<file path="src/rtl/priority_arbiter8.sv">
// 8-requester arbiter: grants one owner at a time and holds until done, request drop or hold budget.
// Optional build macro ROUND_ROBIN_EN switches fixed priority (req[7] highest) to a rotating pointer.
module priority_arbiter8 #(
  parameter int unsigned MAX_HOLD = 16
) (
  input  logic       clk,
  input  logic       rst_n,
  input  logic [7:0] req,
  input  logic       done,
  output logic [7:0] gnt,
  output logic [2:0] gnt_idx,
  output logic       gnt_valid,
  output logic       idle,
  output logic       timeout
);

  localparam logic [1:0] ST_IDLE    = 2'd0;
  localparam logic [1:0] ST_BUSY    = 2'd1;
  localparam logic [1:0] ST_RELEASE = 2'd2;

  localparam logic [7:0] HOLD_LIMIT = 8'(MAX_HOLD - 1);
  localparam logic [7:0] HOLD_MAX   = 8'(MAX_HOLD);

  logic [1:0] state_r, state_s;
  logic [7:0] hold_cnt_r, hold_cnt_s;
  logic [7:0] gnt_r, gnt_s;
  logic [2:0] gnt_idx_r, gnt_idx_s;
  logic       gnt_valid_r, gnt_valid_s;
  logic       idle_r, idle_s;
  logic       timeout_r, timeout_s;
  logic [2:0] win_s;
  logic       at_limit_s;
  logic       end_s;

  // Highest set bit wins; later iterations overwrite earlier ones.
  function automatic logic [2:0] enc_fixed(input logic [7:0] r);
    logic [2:0] idx;
    idx = 3'd0;
    for (int i = 0; i < 8; i++) begin
      if (r[i]) idx = 3'(i);
    end
    return idx;
  endfunction

`ifdef ROUND_ROBIN_EN
  logic [2:0] ptr_r;

  // Search downward from the pointer, wrapping mod 8; first hit wins.
  function automatic logic [2:0] enc_rr(input logic [7:0] r, input logic [2:0] p);
    logic [2:0] idx;
    logic [2:0] cand;
    logic       found;
    idx   = 3'd0;
    found = 1'b0;
    for (int i = 0; i < 8; i++) begin
      cand = p - 3'(i);
      if (!found && r[cand]) begin
        idx   = cand;
        found = 1'b1;
      end
    end
    return idx;
  endfunction

  // Pointer moves just below the finishing owner so it ranks last next round.
  always_ff @(posedge clk) begin
    if (!rst_n) begin
      ptr_r <= 3'd7;
    end else if (state_r == ST_BUSY && end_s) begin
      ptr_r <= gnt_idx_r - 3'd1;
    end else begin
      ptr_r <= ptr_r;
    end
  end

  assign win_s = enc_rr(req, ptr_r);
`else
  assign win_s = enc_fixed(req);
`endif

  assign at_limit_s = (hold_cnt_r == HOLD_LIMIT);
  assign end_s      = done | ~req[gnt_idx_r] | at_limit_s;

  // Next-state and next-output computation for the IDLE/BUSY/RELEASE machine.
  always_comb begin
    state_s     = state_r;
    hold_cnt_s  = hold_cnt_r;
    gnt_s       = gnt_r;
    gnt_idx_s   = gnt_idx_r;
    gnt_valid_s = gnt_valid_r;
    timeout_s   = 1'b0;
    case (state_r)
      ST_IDLE: begin
        if (req != 8'h00) begin
          state_s     = ST_BUSY;
          hold_cnt_s  = 8'd0;
          gnt_s       = 8'h01 << win_s;
          gnt_idx_s   = win_s;
          gnt_valid_s = 1'b1;
        end else begin
          state_s     = ST_IDLE;
          gnt_s       = 8'h00;
          gnt_idx_s   = 3'd0;
          gnt_valid_s = 1'b0;
        end
      end
      ST_BUSY: begin
        if (end_s) begin
          state_s     = ST_RELEASE;
          hold_cnt_s  = 8'd0;
          gnt_s       = 8'h00;
          gnt_idx_s   = 3'd0;
          gnt_valid_s = 1'b0;
          // Only a pure budget expiry counts as a forced revoke.
          timeout_s   = at_limit_s & ~done & req[gnt_idx_r];
        end else if (hold_cnt_r == HOLD_MAX) begin
          hold_cnt_s  = hold_cnt_r;
        end else begin
          hold_cnt_s  = hold_cnt_r + 8'd1;
        end
      end
      ST_RELEASE: begin
        state_s     = ST_IDLE;
        gnt_s       = 8'h00;
        gnt_idx_s   = 3'd0;
        gnt_valid_s = 1'b0;
      end
      default: begin
        state_s     = ST_IDLE;
        hold_cnt_s  = 8'd0;
        gnt_s       = 8'h00;
        gnt_idx_s   = 3'd0;
        gnt_valid_s = 1'b0;
      end
    endcase
    idle_s = (state_s == ST_IDLE);
  end

  // State and output registers with synchronous active-low reset.
  always_ff @(posedge clk) begin
    if (!rst_n) begin
      state_r     <= ST_IDLE;
      hold_cnt_r  <= 8'd0;
      gnt_r       <= 8'h00;
      gnt_idx_r   <= 3'd0;
      gnt_valid_r <= 1'b0;
      idle_r      <= 1'b1;
      timeout_r   <= 1'b0;
    end else begin
      state_r     <= state_s;
      hold_cnt_r  <= hold_cnt_s;
      gnt_r       <= gnt_s;
      gnt_idx_r   <= gnt_idx_s;
      gnt_valid_r <= gnt_valid_s;
      idle_r      <= idle_s;
      timeout_r   <= timeout_s;
    end
  end

  assign gnt       = gnt_r;
  assign gnt_idx   = gnt_idx_r;
  assign gnt_valid = gnt_valid_r;
  assign idle      = idle_r;
  assign timeout   = timeout_r;

endmodule

</file>
<file path="config.mk">
export PLATFORM = ihp-sg13g2
export DESIGN_NAME = priority_arbiter8
export DESIGN_NICKNAME = d
export VERILOG_FILES = /design/src/rtl/priority_arbiter8.sv
export SDC_FILE = /design/constraint.sdc
export NUM_CORES = 1
export LEC_CHECK = 0
export BUFFER_PORTS_ARGS = -buffer_cell sg13g2_buf_2
export CAP_MARGIN = 20
export CORE_ASPECT_RATIO = 0.7
export CORE_MARGIN = 22
export CORE_UTILIZATION = 25
export DETAILED_ROUTE_END_ITERATION = 7
export PLACE_DENSITY = 0.43
export SYNTH_ARGS = -nofsm -noshare
export SYNTH_HDL_FRONTEND = slang
export SYNTH_SLANG_ARGS = --single-unit
</file>
<file path="constraint.sdc">
create_clock -name clk -period 1.4 [get_ports clk]
set_input_delay 0.07 -clock clk [delete_from_list [all_inputs] [get_ports clk]]
set_output_delay 0.07 -clock clk [all_outputs]
set_load 0.02 [all_outputs]
</file>
After elaboration in Yosys (flattened, before gate mapping)
Index checks and enable logic that the tools add are counted.
{"block": "totals", "regBits": 24, "inputBits": 11, "out_inout_bits": 14, "wordCells": 54}
{"block": "op_classes", "addsub": 1, "order_cmp": 1, "n_eq_ne": 7, "shifts": 1, "mux": 25, "bitwise": 7, "reduce_logical": 5}
{"operator": "$mux 8", "count": 5}
{"operator": "$mux 3", "count": 8}
{"operator": "$pmux 8 s3", "count": 1}
{"operator": "$pmux 8 s2", "count": 1}
{"operator": "$add 8x1->8 const B", "count": 1}
{"operator": "$eq 8x4->1 const B", "count": 1}
{"operator": "$eq 8x5->1 const B", "count": 1}
{"operator": "$reduce_bool 8->1", "count": 1}
{"operator": "$shl 1x3->8 const A", "count": 1}
{"operator": "$pmux 3 s2", "count": 1}
{"operator": "$reduce_and 3->1", "count": 2}
{"operator": "$mux 1", "count": 5}
{"operator": "$logic_not 2->1", "count": 2}
{"operator": "$lt 3x4->1 const B", "count": 1}
{"operator": "$ne 2x2->1 const B", "count": 2}
{"operator": "$pmux 2 s2", "count": 1}
{"operator": "$bmux 1 s3", "count": 1}
{"operator": "$ne 3x3->1 const B", "count": 1}
{"operator": "$not 1->1", "count": 3}
{"operator": "$and 1x1->1", "count": 2}
{"operator": "$eq 2x1->1 const B", "count": 1}
{"operator": "$eq 2x2->1 const B", "count": 1}
{"operator": "$mux 2", "count": 1}
{"operator": "$or 1x1->1", "count": 2}
{"operator": "$pmux 1 s2", "count": 1}

Longest topological paths before layout
Gate-level depths: netlist of run 1.
{"block": "logic_depth", "word_depth": 10, "depth_mapped": 7}

Worst setup path before layout of run 1
Ideal clock, no wire load.
{"block": "synth_path", "path_kind": "reg-to-reg", "start": "register gnt_idx_r[2] (netlist: gnt_idx[2])", "end": "register gnt_r[2] (netlist: gnt[2])", "setup_time_ns": 0.126, "arrival_ns": 1.129, "setup_slack_ns": 0.144, "path_stages_with_launch": 7, "path_buffers": 1, "cell_sequence": "dfrbpq_1 > mux2_2 > o21ai_1 > nor4_2 > buf_8 > nand3_1 > a21oi_1"}
{"block": "synth_between", "elab_chain_len": 6}
{"item": "start: declaration", "line_no": "27", "rtl": "logic [2:0] gnt_idx_r, gnt_idx_s;"}
{"item": "start signal: assignment", "line_no": "153", "rtl": "gnt_idx_r <= gnt_idx_s;"}
{"item": "$bmux 1 s3", "line_no": "82", "rtl": "assign end_s = done | ~req[gnt_idx_r] | at_limit_s;"}
{"item": "$mux 1 (implied by the code)", "line_no": "82"}
{"item": "$not 1->1", "line_no": "82"}
{"item": "$or 1x1->1 (2 in series)", "line_no": "82"}
{"item": "$ne 2x2->1 (no line)"}
{"item": "end signal: assignment", "line_no": "152", "rtl": "gnt_r <= gnt_s;"}
{"item": "end: declaration", "line_no": "26", "rtl": "logic [7:0] gnt_r, gnt_s;"}
Every way passes these cells. The select of a mux whose other input is x is not followed.
A chain may end at the register's enable or synchronous reset.

Worst setup path after layout of run 1
{"block": "layout_path", "start": "register gnt_idx_r[2] (netlist: gnt_idx[2])", "end": "register hold_cnt_r[2]"}
{"block": "layout_between", "elab_chain_len": 7, "word_cells_on_any_way": 9, "classes_between": "eq/ne: 1; mux: 4; bitwise: 3; reduce/logical: 1"}
{"item": "$bmux 1 s3 *", "line_no": "82"}
{"item": "$mux 1 (implied by the code) *", "line_no": "82"}
{"item": "$not 1->1 *", "line_no": "82"}
{"item": "$or 1x1->1 * (2 in series)", "line_no": "82"}
{"item": "$ne 3x3->1 (no line) or $mux 8 (tied branches)"}
{"item": "$reduce_and 3->1 (no line) or $pmux 8 s3 (tied branches)"}
{"item": "end signal: assignment", "line_no": "151", "rtl": "hold_cnt_r <= hold_cnt_s;"}
{"item": "end: declaration", "line_no": "25", "rtl": "logic [7:0] hold_cnt_r, hold_cnt_s;"}
Mark *: on every way between the ends. The rest lies on a longest branch, timed or not. The select of a mux whose other input is x is not followed.

==> results.json, run 1 <==
{
  "dp_cells": 236,
  "first_global_vias": 1619,
  "finalCritPeriodShare_pct": 91.6,
  "clock_sinks": 24,
  "fill_cells": 717,
  "ioPinCount": 25,
  "cts_resized": 0,
  "rr_endpoint": "hold_cnt_r[2]$_SDFFE_PN0P_",
  "drt_iter0_markers": 19,
  "tap_cells": 0,
  "h-tree-depth": 2,
  "antenna_found_initial": 0,
  "reg2regPathDepth": 5,
  "synth_sequential_area_ratio_pct": 43.1,
  "hp-class": "input port to register",
  "via_per_inst": 6.18,
  "cpPeakStageDelay_ns": 0.26,
  "cp_slowest_cell": "mux4_1",
  "rrSetupSlack_ns": 0.12,
  "syn-instance-count": 180,
  "drive_above_1_share_pct": 14.3,
  "clk_pin_slew_worst_paths_ns": 0.05,
  "skew_ns": 0.00206,
  "coreArea_um2": 10300,
  "drc": 0,
  "row_count": 22,
  "grt_max_degree": 9,
  "dieHeight_um": 131,
  "clk_path_buf_depth": 2,
  "overflow": 0,
  "setup_tns_ns": 0,
  "cts_tree": "built",
  "finalPower_uw": 1480,
  "final_max_slew_viol_count": 0,
  "syn_area_um2": 2730,
  "slew_headroom_pct": 88.5,
  "worstMarginPinSlew_ns": 0.288,
  "synth_ff_type": "dfrbpq_1",
  "hold_violations": 0,
  "ir_drop_mv": 3.65,
  "yosysTopAreaCellShare_pct": 43.1,
  "startpoint_type": "register",
  "place.gp.congestion": 0.488,
  "fmax_ghz": 0.780,
  "io_buffer_count": 24,
  "dieWidth_um": 169,
  "crit_arrival_ns": 1.36,
  "firstDrtPassIters": 4,
  "ys_types": 31,
  "critPathKind": "register to register",
  "r2r-start": "gnt_idx[2]$_SDFFE_PN0P_",
  "nNetsFinal": 257,
  "clk-insertion-delay-late_ns": 0.19,
  "wl_per_cell_um": 24.6,
  "finalWirelength_mm": 5.99,
  "ant_nets": 0,
  "critical_path.cell_chain": "mux4_1 > nor2_1 > or4_1 > a221oi_1 > or3_1",
  "hp-start": "req[6]",
  "yosys.area.top_type": "dfrbpq_1",
  "cpLargestDelayFamily": "simple AND/OR/NAND/NOR gates",
  "status": "complete, no violations",
  "cts_root_buf": "buf_4",
  "period_minus_slack_ns": 1.28,
  "syn2layout_area_growth_pct": 18.0,
  "synth_seq_cells": 24,
  "power_density_nw_per_um2": 460,
  "dp_hpwl_mm": 4.79,
  "fp.dieArea_um2": 22200,
  "grt_setup_unrepaired": "false",
  "critPathRequiredTime_ns": 1.48,
  "setup_violations": 0,
  "num_antenna_cells": 0,
  "vias": 1509,
  "postCtsSetupBuffers": 0,
  "yosys_warnings": 1,
  "end_kind": "register",
  "p_leak_uw": 0.449,
  "stdcell_count": 244,
  "synth_area_leaders": "dfrbpq_1 (43%), a21oi_1 (7.0%), nand2_1 (5.1%)",
  "drv_cap": 0,
  "grtUsageTotal_pct": 3.79,
  "worstPathMaxFanout": 6,
  "min_to": "gnt[6]$_SDFFE_PN0P_",
  "drv_fanout": 0,
  "start_util_pct": 26.4,
  "syn_area_per_cell_um2": 15.2,
  "grt_pass1_wl_mm": 9.66,
  "cts_hold_buf": 0,
  "cts_inserted_buffers": 5,
  "worst-path-buf-inv": 0,
  "min_delay_path_depth": 3
}
## cells by family after synthesis
logic type             synth area share, %
AND/OR/NAND/NOR                       35.9
AO/OA/AOI/OAI                         13.0
flip-flops                            43.1
buffers and inverters                 5.59
multiplexers                          2.13
other                                0.266
## cells in the mapped netlist, drive strengths merged, types with 3 or more instances
| cell type | instances |
|---|---|
| nand2b | 5 |
| or4 | 3 |
| dfrbpq | 24 |
| nand3 | 13 |
| buf | 7 |
| inv | 7 |
| nor3 | 8 |
| nor4 | 13 |
| nand4 | 9 |
| and4 | 4 |
| and2 | 3 |
| nor2 | 15 |
| o21ai | 12 |
| a21oi | 21 |
| nand2 | 19 |
## registers in the layout (all words and copies together) (netlist names)
register and count:
gnt_idx 3, state_r 2, gnt_valid 1, hold_cnt_r 8
idle 1, gnt 8, timeout 1
## how the worst max path moves through the flow
stage / startpoint / endpoint / slack (ns) / cells past startpoint
floorplan: gnt_idx[2]$_SDFFE_PN0P_ / gnt[2]$_SDFFE_PN0P_ / 0.14 / 6
global placement: gnt_idx[2]$_SDFFE_PN0P_ / gnt_valid$_SDFFE_PN0P_ / 0.11 / 6
detailed placement: gnt_idx[2]$_SDFFE_PN0P_ / hold_cnt_r[2]$_SDFFE_PN0P_ / 0.11 / 5
CTS: gnt_idx[2]$_SDFFE_PN0P_ / gnt[7]$_SDFFE_PN0P_ / 0.09 / 6
global route: gnt_idx[2]$_SDFFE_PN0P_ / gnt[1]$_SDFFE_PN0P_ / 0.02 / 6
finish: gnt_idx[2]$_SDFFE_PN0P_ / hold_cnt_r[2]$_SDFFE_PN0P_ / 0.12 / 5
## cells in the final DEF, fill, tap and decap left out
master    count
buf_2        26
dfrbpq_1     24
tiehi        24
a21oi_1      21
nand2_1      19
buf_1        18
nor2_1       15
nand3_1      13
o21ai_1      12
nor4_1       11
nand4_1       9
inv_1         7
nor3_1        7
nand2b_1      5
buf_4         5
and4_1        4
or4_1         3
and2_1        3
a21o_1        2
or2_1         2
nor4_2        2
a221oi_1      2
or3_1         2
nor2b_1       2
and3_1        2
mux4_1        1
mux2_2        1
nor3_2        1
nand3b_1      1
## per-stage QoR
| stage | area [µm²] | util [%] | hold slack [ns] | setup WS, ns |
|---|---|---|---|---|
| 2_1_floorplan | 2890 | - | 0.176 | 0.144 |
| 3_3_place_gp | 3120 | 30.2 | 0.296 | 0.113 |
| 3_5_place_dp | 3120 | 30.2 | 0.293 | 0.108 |
| 4_1_cts | 3200 | 30.9 | 0.0983 | 0.0913 |
| 5_1_grt | 3220 | 31.1 | 0.107 | 0.0234 |
| 6_report | 3220 | 31.1 | 0.107 | 0.118 |
## power breakdown
group	total, µW	internal (µW)	switching [µW]
logic	228	78.4	150
clock network	279	132	146
registers	974	957	17.1
total	1480	1170	313
## final cells by class
cell class                 count  area (µm²)  share of cell area (%)
multi-input combinational    140        1390                    43.2
inverter                       7        38.1                    1.18
sequential                    24        1180                    36.5
tie                           24         174                    5.41
clock buffer                   5        72.6                    2.25
timing repair buffer          44         367                    11.4
## worst register-to-register path, stage by stage (launching register included)
cell and delay [ns]:
dfrbpq_1 0.25, mux4_1 0.26, nor2_1 0.24, or4_1 0.20, a221oi_1 0.08, or3_1 0.15
## routing by layer
metal | track usage [%] | routed length [µm]
Metal5 | 0 | 0
Metal4 | 0 | 77
Metal3 | 7.26 | 3110
Metal2 | 7.92 | 2810
Note: power is estimated with default switching activity, not from simulation.
==> run 2, diff against run 1 <==
--- a/config.mk
+++ b/config.mk
@@ -7,11 +7,13 @@
 export LEC_CHECK = 0
 export BUFFER_PORTS_ARGS = -buffer_cell sg13g2_buf_2
 export CAP_MARGIN = 20
+export CELL_PAD_IN_SITES_DETAIL_PLACEMENT = 0
+export CELL_PAD_IN_SITES_GLOBAL_PLACEMENT = 1
 export CORE_ASPECT_RATIO = 0.7
 export CORE_MARGIN = 22
 export CORE_UTILIZATION = 25
 export DETAILED_ROUTE_END_ITERATION = 7
-export PLACE_DENSITY = 0.43
+export PLACE_DENSITY = 0.52
 export SYNTH_ARGS = -nofsm -noshare
 export SYNTH_HDL_FRONTEND = slang
 export SYNTH_SLANG_ARGS = --single-unit
==> run 2 against run 1 <==
Net effect: worst hold slack got worse by 0.0086 ns; combinational power decreased by 3%; register-to-register slack improved by 0.02 ns; wire length increased by 1.6%; cell count decreased by 0.82%; die area unchanged; clock skew increased by 0.0018 ns; critical path depth unchanged; maximum frequency increased by 1.6%; core utilization decreased by 0.16 points; critical path type unchanged; largest power group unchanged; highest routed layer unchanged.
==> results.json, run 2 (same netlist as run 1, synthesis figures left out) <==
{
  "status": "complete, no violations",
  "clk_pin_slew_worst_paths_ns": 0.05,
  "dp_hpwl_mm": 4.86,
  "hp-class": "input port to register",
  "cts_inserted_buffers": 5,
  "cts_hold_buf": 0,
  "clk_path_buf_depth": 2,
  "rr_endpoint": "hold_cnt_r[2]$_SDFFE_PN0P_",
  "skew_ns": 0.00384,
  "dieWidth_um": 169,
  "slew_headroom_pct": 88.7,
  "final_common_cell": "buf_2",
  "overflow": 0,
  "clk-insertion-delay-late_ns": 0.19,
  "drv_cap": 0,
  "sequentialPowerShare_pct": 65.9,
  "finalWirelength_mm": 6.09,
  "fp.dieArea_um2": 22200,
  "drc": 0,
  "p_leak_uw": 0.451,
  "critical_path.cell_chain": "mux4_1 > nor2_1 > or4_1 > a221oi_1 > or3_1",
  "postCtsSetupBuffers": 0,
  "start_util_pct": 26.4,
  "antenna_found_initial": 0,
  "worst-path-buf-inv": 0,
  "dieHeight_um": 131,
  "setup_violations": 0,
  "grt_setup_unrepaired": "false",
  "switching_share_pct": 21.2,
  "crit_arrival_ns": 1.34,
  "ir_drop_mv": 4.85,
  "mostFrequentLayoutCells": "buf_2 (25), dfrbpq_1 (24), tiehi (24), a21oi_1 (21), nand2_1 (19)",
  "tap_cells": 0,
  "num_antenna_cells": 0,
  "power_frac_comb_pct": 15.0,
  "setup_tns_ns": 0,
  "coreArea_um2": 10300,
  "io_buffer_count": 24,
  "row_count": 22,
  "crit_cells": 5,
  "final_max_slew_viol_count": 0,
  "worstMarginPinSlew_ns": 0.285,
  "grt_max_degree": 9,
  "hold_violations": 0,
  "period_minus_slack_ns": 1.26,
  "via_per_inst": 5.99,
  "h-tree-depth": 2,
  "vias": 1449,
  "p_int_uw": 1160,
  "ioPinCount": 25,
  "first_global_vias": 1578,
  "net-switching-power_uw": 313,
  "finalCritPeriodShare_pct": 90.2,
  "hp-start": "req[5]",
  "drv_fanout": 0,
  "worstPathMaxFanout": 6,
  "fmax_ghz": 0.792,
  "wl_per_cell_um": 25.2,
  "cts_tree": "built",
  "rrSetupSlack_ns": 0.14,
  "nNetsFinal": 255,
  "drive_above_1_share_pct": 14.0,
  "grt_pass1_wl_mm": 9.73,
  "final_util_pct": 31.0,
  "cpPeakStageDelay_ns": 0.26,
  "place.gp.congestion": 0.498,
  "clock_sinks": 24,
  "cp_slowest_cell": "mux4_1",
  "startpoint_type": "register",
  "power_density_nw_per_um2": 461,
  "firstDrtPassIters": 4,
  "end_kind": "register",
  "r2r-start": "gnt_idx[2]$_SDFFE_PN0P_",
  "ant_nets": 0,
  "pwr-share-clk_pct": 19.0,
  "min_to": "gnt[5]$_SDFFE_PN0P_",
  "syn2layout_area_growth_pct": 17.4,
  "cts_root_buf": "buf_4",
  "critPathRequiredTime_ns": 1.48,
  "reg2regPathDepth": 5,
  "drt_iter0_markers": 38,
  "min_delay_path_depth": 3,
  "cpLargestDelayFamily": "simple AND/OR/NAND/NOR gates",
  "critPathKind": "register to register",
  "grtUsageTotal_pct": 3.87
}
[run 2: changes by cell type in the layout (fill, tap and decap cells not counted), sizes merged]
cell,change
buf,-2
[run 2: repair_timing]
| action | in CTS | in global routing |
|---|---|---|
| endpoints found under the hold margin | 0 | 0 |
| gates resized for setup | 0 | 1 |
| endpoints found under the setup margin | 0 | 3 |
[run 2: how the worst max path moves through the flow]
stage | start | end | slack [ns]
6_report | gnt_idx[2]$_SDFFE_PN0P_ | hold_cnt_r[2]$_SDFFE_PN0P_ | 0.14
5_1_grt | hold_cnt_r[1]$_SDFFE_PN0P_ | hold_cnt_r[6]$_SDFFE_PN0P_ | 0.007
3_3_place_gp | gnt_idx[2]$_SDFFE_PN0P_ | hold_cnt_r[2]$_SDFFE_PN0P_ | 0.16
2_1_floorplan | gnt_idx[2]$_SDFFE_PN0P_ | gnt[2]$_SDFFE_PN0P_ | 0.14
3_5_place_dp | gnt_idx[2]$_SDFFE_PN0P_ | gnt[0]$_SDFFE_PN0P_ | 0.14
4_1_cts | gnt_idx[2]$_SDFFE_PN0P_ | gnt_valid$_SDFFE_PN0P_ | 0.11
[run 2: stage by stage]
| stage | cell area, µm² | instances | power (µW) | hold WS, ns | worst slack, ns |
|---|---|---|---|---|---|
| 5_1_grt | 3200 | 242 | 1550 | 0.0980 | 0.00657 |
| 3_3_place_gp | 3130 | 237 | 1210 | 0.292 | 0.159 |
| 3_5_place_dp | 3130 | 237 | 1210 | 0.292 | 0.136 |
| 2_1_floorplan | 2890 | 203 | 1140 | 0.176 | 0.144 |
| 4_1_cts | 3200 | 242 | 1500 | 0.0907 | 0.110 |
| 6_report | 3200 | 242 | 1480 | 0.0988 | 0.137 |
[run 2: area by class of cell]
type	instances	area (µm²)
Timing Repair Buffer	42	350
Sequential cell	24	1180
Tie cell	24	174
Multi-Input combinational cell	140	1390
Fill cell	712	7140
Clock buffer	5	72.6
Inverter	7	38.1
[run 2: power by group through the flow]
| stage | combinational (µW) | clock, µW | sequential [µW] |
|---|---|---|---|
| after detailed placement | 221 | 0 | 987 |
| final | 222 | 281 | 974 |
| after global placement | 227 | 0 | 987 |
| after CTS | 223 | 300 | 974 |
| after floorplan | 142 | 0 | 995 |
| after global routing | 250 | 324 | 976 |
[run 2: worst register-to-register path: stages (launching register included)]
cell	delay, ns
dfrbpq_1	0.25
mux4_1	0.26
nor2_1	0.22
or4_1	0.19
a221oi_1	0.07
or3_1	0.15
[run 2: layer usage]
layer,GRT usage [%],up-vias,routed length (µm)
Metal4,0,0,13
Metal3,7.70,7,3360
Metal1,-,781,-
Metal2,7.74,661,2710
Metal5,0,-,0
==> run 3, diff against run 2 <==
--- a/config.mk
+++ b/config.mk
@@ -14,6 +14,7 @@
 export CORE_UTILIZATION = 25
 export DETAILED_ROUTE_END_ITERATION = 7
 export PLACE_DENSITY = 0.52
+export SETUP_SLACK_MARGIN = 0.2
 export SYNTH_ARGS = -nofsm -noshare
 export SYNTH_HDL_FRONTEND = slang
 export SYNTH_SLANG_ARGS = --single-unit
==> run 3 against run 2 <==
Net effect: first-iteration DRC count rose by 87%; cell count rose by 6.6%; combinational power rose by 11%; critical path type unchanged; largest cell class unchanged.
==> results.json, run 3 (same netlist as run 1, synthesis figures left out) <==
{
  "status": "complete, no violations",
  "nNetsFinal": 268,
  "syn2layout_area_growth_pct": 24.6,
  "tap_cells": 0,
  "setup_violations": 0,
  "hold_violations": 0,
  "start_util_pct": 26.4,
  "startpoint_type": "register",
  "fill_cells": 720,
  "crit_arrival_ns": 1.27,
  "h-tree-depth": 2,
  "worstMarginPinSlew_ns": 0.247,
  "rr_endpoint": "hold_cnt_r[5]$_SDFFE_PN0P_",
  "cts_tree": "built",
  "multi_input_area_um2": 1440,
  "drv_cap": 0,
  "final_common_cell": "buf_2",
  "cp_slowest_cell": "dfrbpq_2",
  "drc": 0,
  "p_leak_uw": 0.438,
  "dieHeight_um": 131,
  "min_to": "gnt[5]$_SDFFE_PN0P_",
  "wl_per_cell_um": 25.1,
  "power_density_nw_per_um2": 453,
  "cpLargestDelayFamily": "buffers and inverters",
  "vias": 1495,
  "grtUsageTotal_pct": 3.99,
  "firstDrtPassIters": 4,
  "num_antenna_cells": 0,
  "hold_slack_ns": 0.105,
  "ioPinCount": 25,
  "skew_ns": 0.00449,
  "worst-path-buf-inv": 4,
  "cpPeakStageDelay_ns": 0.22,
  "overflow": 0,
  "stdcell_count": 258,
  "mostFrequentLayoutCells": "buf_2 (31), buf_1 (26), tiehi (24), a21oi_1 (21), nand2_1 (19)",
  "clock_sinks": 24,
  "io_buffer_count": 24,
  "slew_headroom_pct": 90.2,
  "fp.dieArea_um2": 22200,
  "hp-class": "input port to register",
  "grt_max_degree": 9,
  "grt_pass1_wl_mm": 10.0,
  "clk_pin_slew_worst_paths_ns": 0.05,
  "clk_path_buf_depth": 2,
  "cts_inserted_buffers": 5,
  "fmax_ghz": 0.844,
  "place.gp.congestion": 0.497,
  "row_count": 22,
  "drt_iter0_markers": 71,
  "dp_cells": 238,
  "grt_setup_unrepaired": "true",
  "coreArea_um2": 10300,
  "worstPathMaxFanout": 5,
  "setup_tns_ns": 0,
  "ff_latch_area_um2": 1190,
  "critPathRequiredTime_ns": 1.48,
  "dieWidth_um": 169,
  "period_minus_slack_ns": 1.18,
  "finalWirelength_mm": 6.47,
  "end_kind": "register",
  "critical_path.cell_chain": "nand4_1 > buf_2 > nor4_2 > buf_2 > buf_1 > nor2_2 > buf_1 > nand4_1 > o21ai_1",
  "dp_hpwl_mm": 4.94,
  "critPathKind": "register to register",
  "final_max_slew_viol_count": 0,
  "drv_fanout": 0,
  "reg2regPathDepth": 9,
  "via_per_inst": 5.79,
  "rrSetupSlack_ns": 0.22,
  "antenna_found_initial": 0,
  "drive_above_1_share_pct": 21.3,
  "ant_nets": 0,
  "min_delay_path_depth": 3,
  "final_util_pct": 32.9,
  "critPathLaunch": "hold_cnt_r[2]$_SDFFE_PN0P_",
  "hp-start": "req[5]",
  "cts_hold_buf": 0,
  "cts_root_buf": "buf_4",
  "clk-insertion-delay-late_ns": 0.19,
  "r2r-start": "hold_cnt_r[2]$_SDFFE_PN0P_",
  "finalCritPeriodShare_pct": 84.6,
  "ir_drop_mv": 5.71,
  "first_global_vias": 1630
}
## run 3: cell types whose count changed in the layout (fill, tap and decap cells not counted), sizes merged
cell  change
buf      +16
## run 3: how the worst max path moves through the flow
stage | endpoint | slack (ns) | cells past startpoint
final | hold_cnt_r[5]$_SDFFE_PN0P_ | 0.22 | 9
after global routing | hold_cnt_r[7]$_SDFFE_PN0P_ | 0.15 | 9
after CTS | gnt[1]$_SDFFE_PN0P_ | 0.19 | 6
after detailed placement | gnt[1]$_SDFFE_PN0P_ | 0.15 | 6
after global placement | hold_cnt_r[5]$_SDFFE_PN0P_ | 0.18 | 6
after floorplan | gnt_idx[1]$_SDFFE_PN0P_ | 0.19 | 6
## run 3: tightest hold or removal path: cells and delay by family
family / cells / cell delay [ns]
AOI/OAI and AO/OA: 1 / 0.06
buffers and inverters: 1 / 0.08
and+or+nand+nor: 1 / 0.05
## run 3: final cells by class
type | count | share of cell area, %
inverters | 7 | 1.17
tie cells | 24 | 5.13
multi-input cells | 140 | 42.3
clock buffers | 8 | 2.78
flip-flops and latches | 24 | 35.0
repair buffers | 55 | 13.6
## run 3: what timing repair did
item / 4_1_cts / 5_1_grt
resized for setup: 3 / 15
setup endpoints to repair: 16 / 22
setup buffers: 3 / 9
pin swaps: 1 / 15
## run 3: metal layers
layer	vias up	wire length (µm)	global-route usage (%)	part of all wire (%)
Metal5	-	0	0	0
Metal4	0	50	0	0.77
Metal3	12	3390	7.73	52
Metal2	667	3030	8.22	47
Metal1	816	-	-	-
## run 3: per-stage QoR
stage / cell area, µm² / setup WS, ns / total power [µW]
detailed placement: 3140 / 0.154 / 1220
global route: 3400 / 0.152 / 1610
CTS: 3260 / 0.187 / 1550
floorplan: 2900 / 0.190 / 1140
global placement: 3140 / 0.181 / 1220
finish: 3400 / 0.215 / 1540
## run 3: report_power, final
group          switching, µW  internal [µW]  total, µW
registers               17.3            959        976
logic                    155           90.8        246
clock network            160            156        316
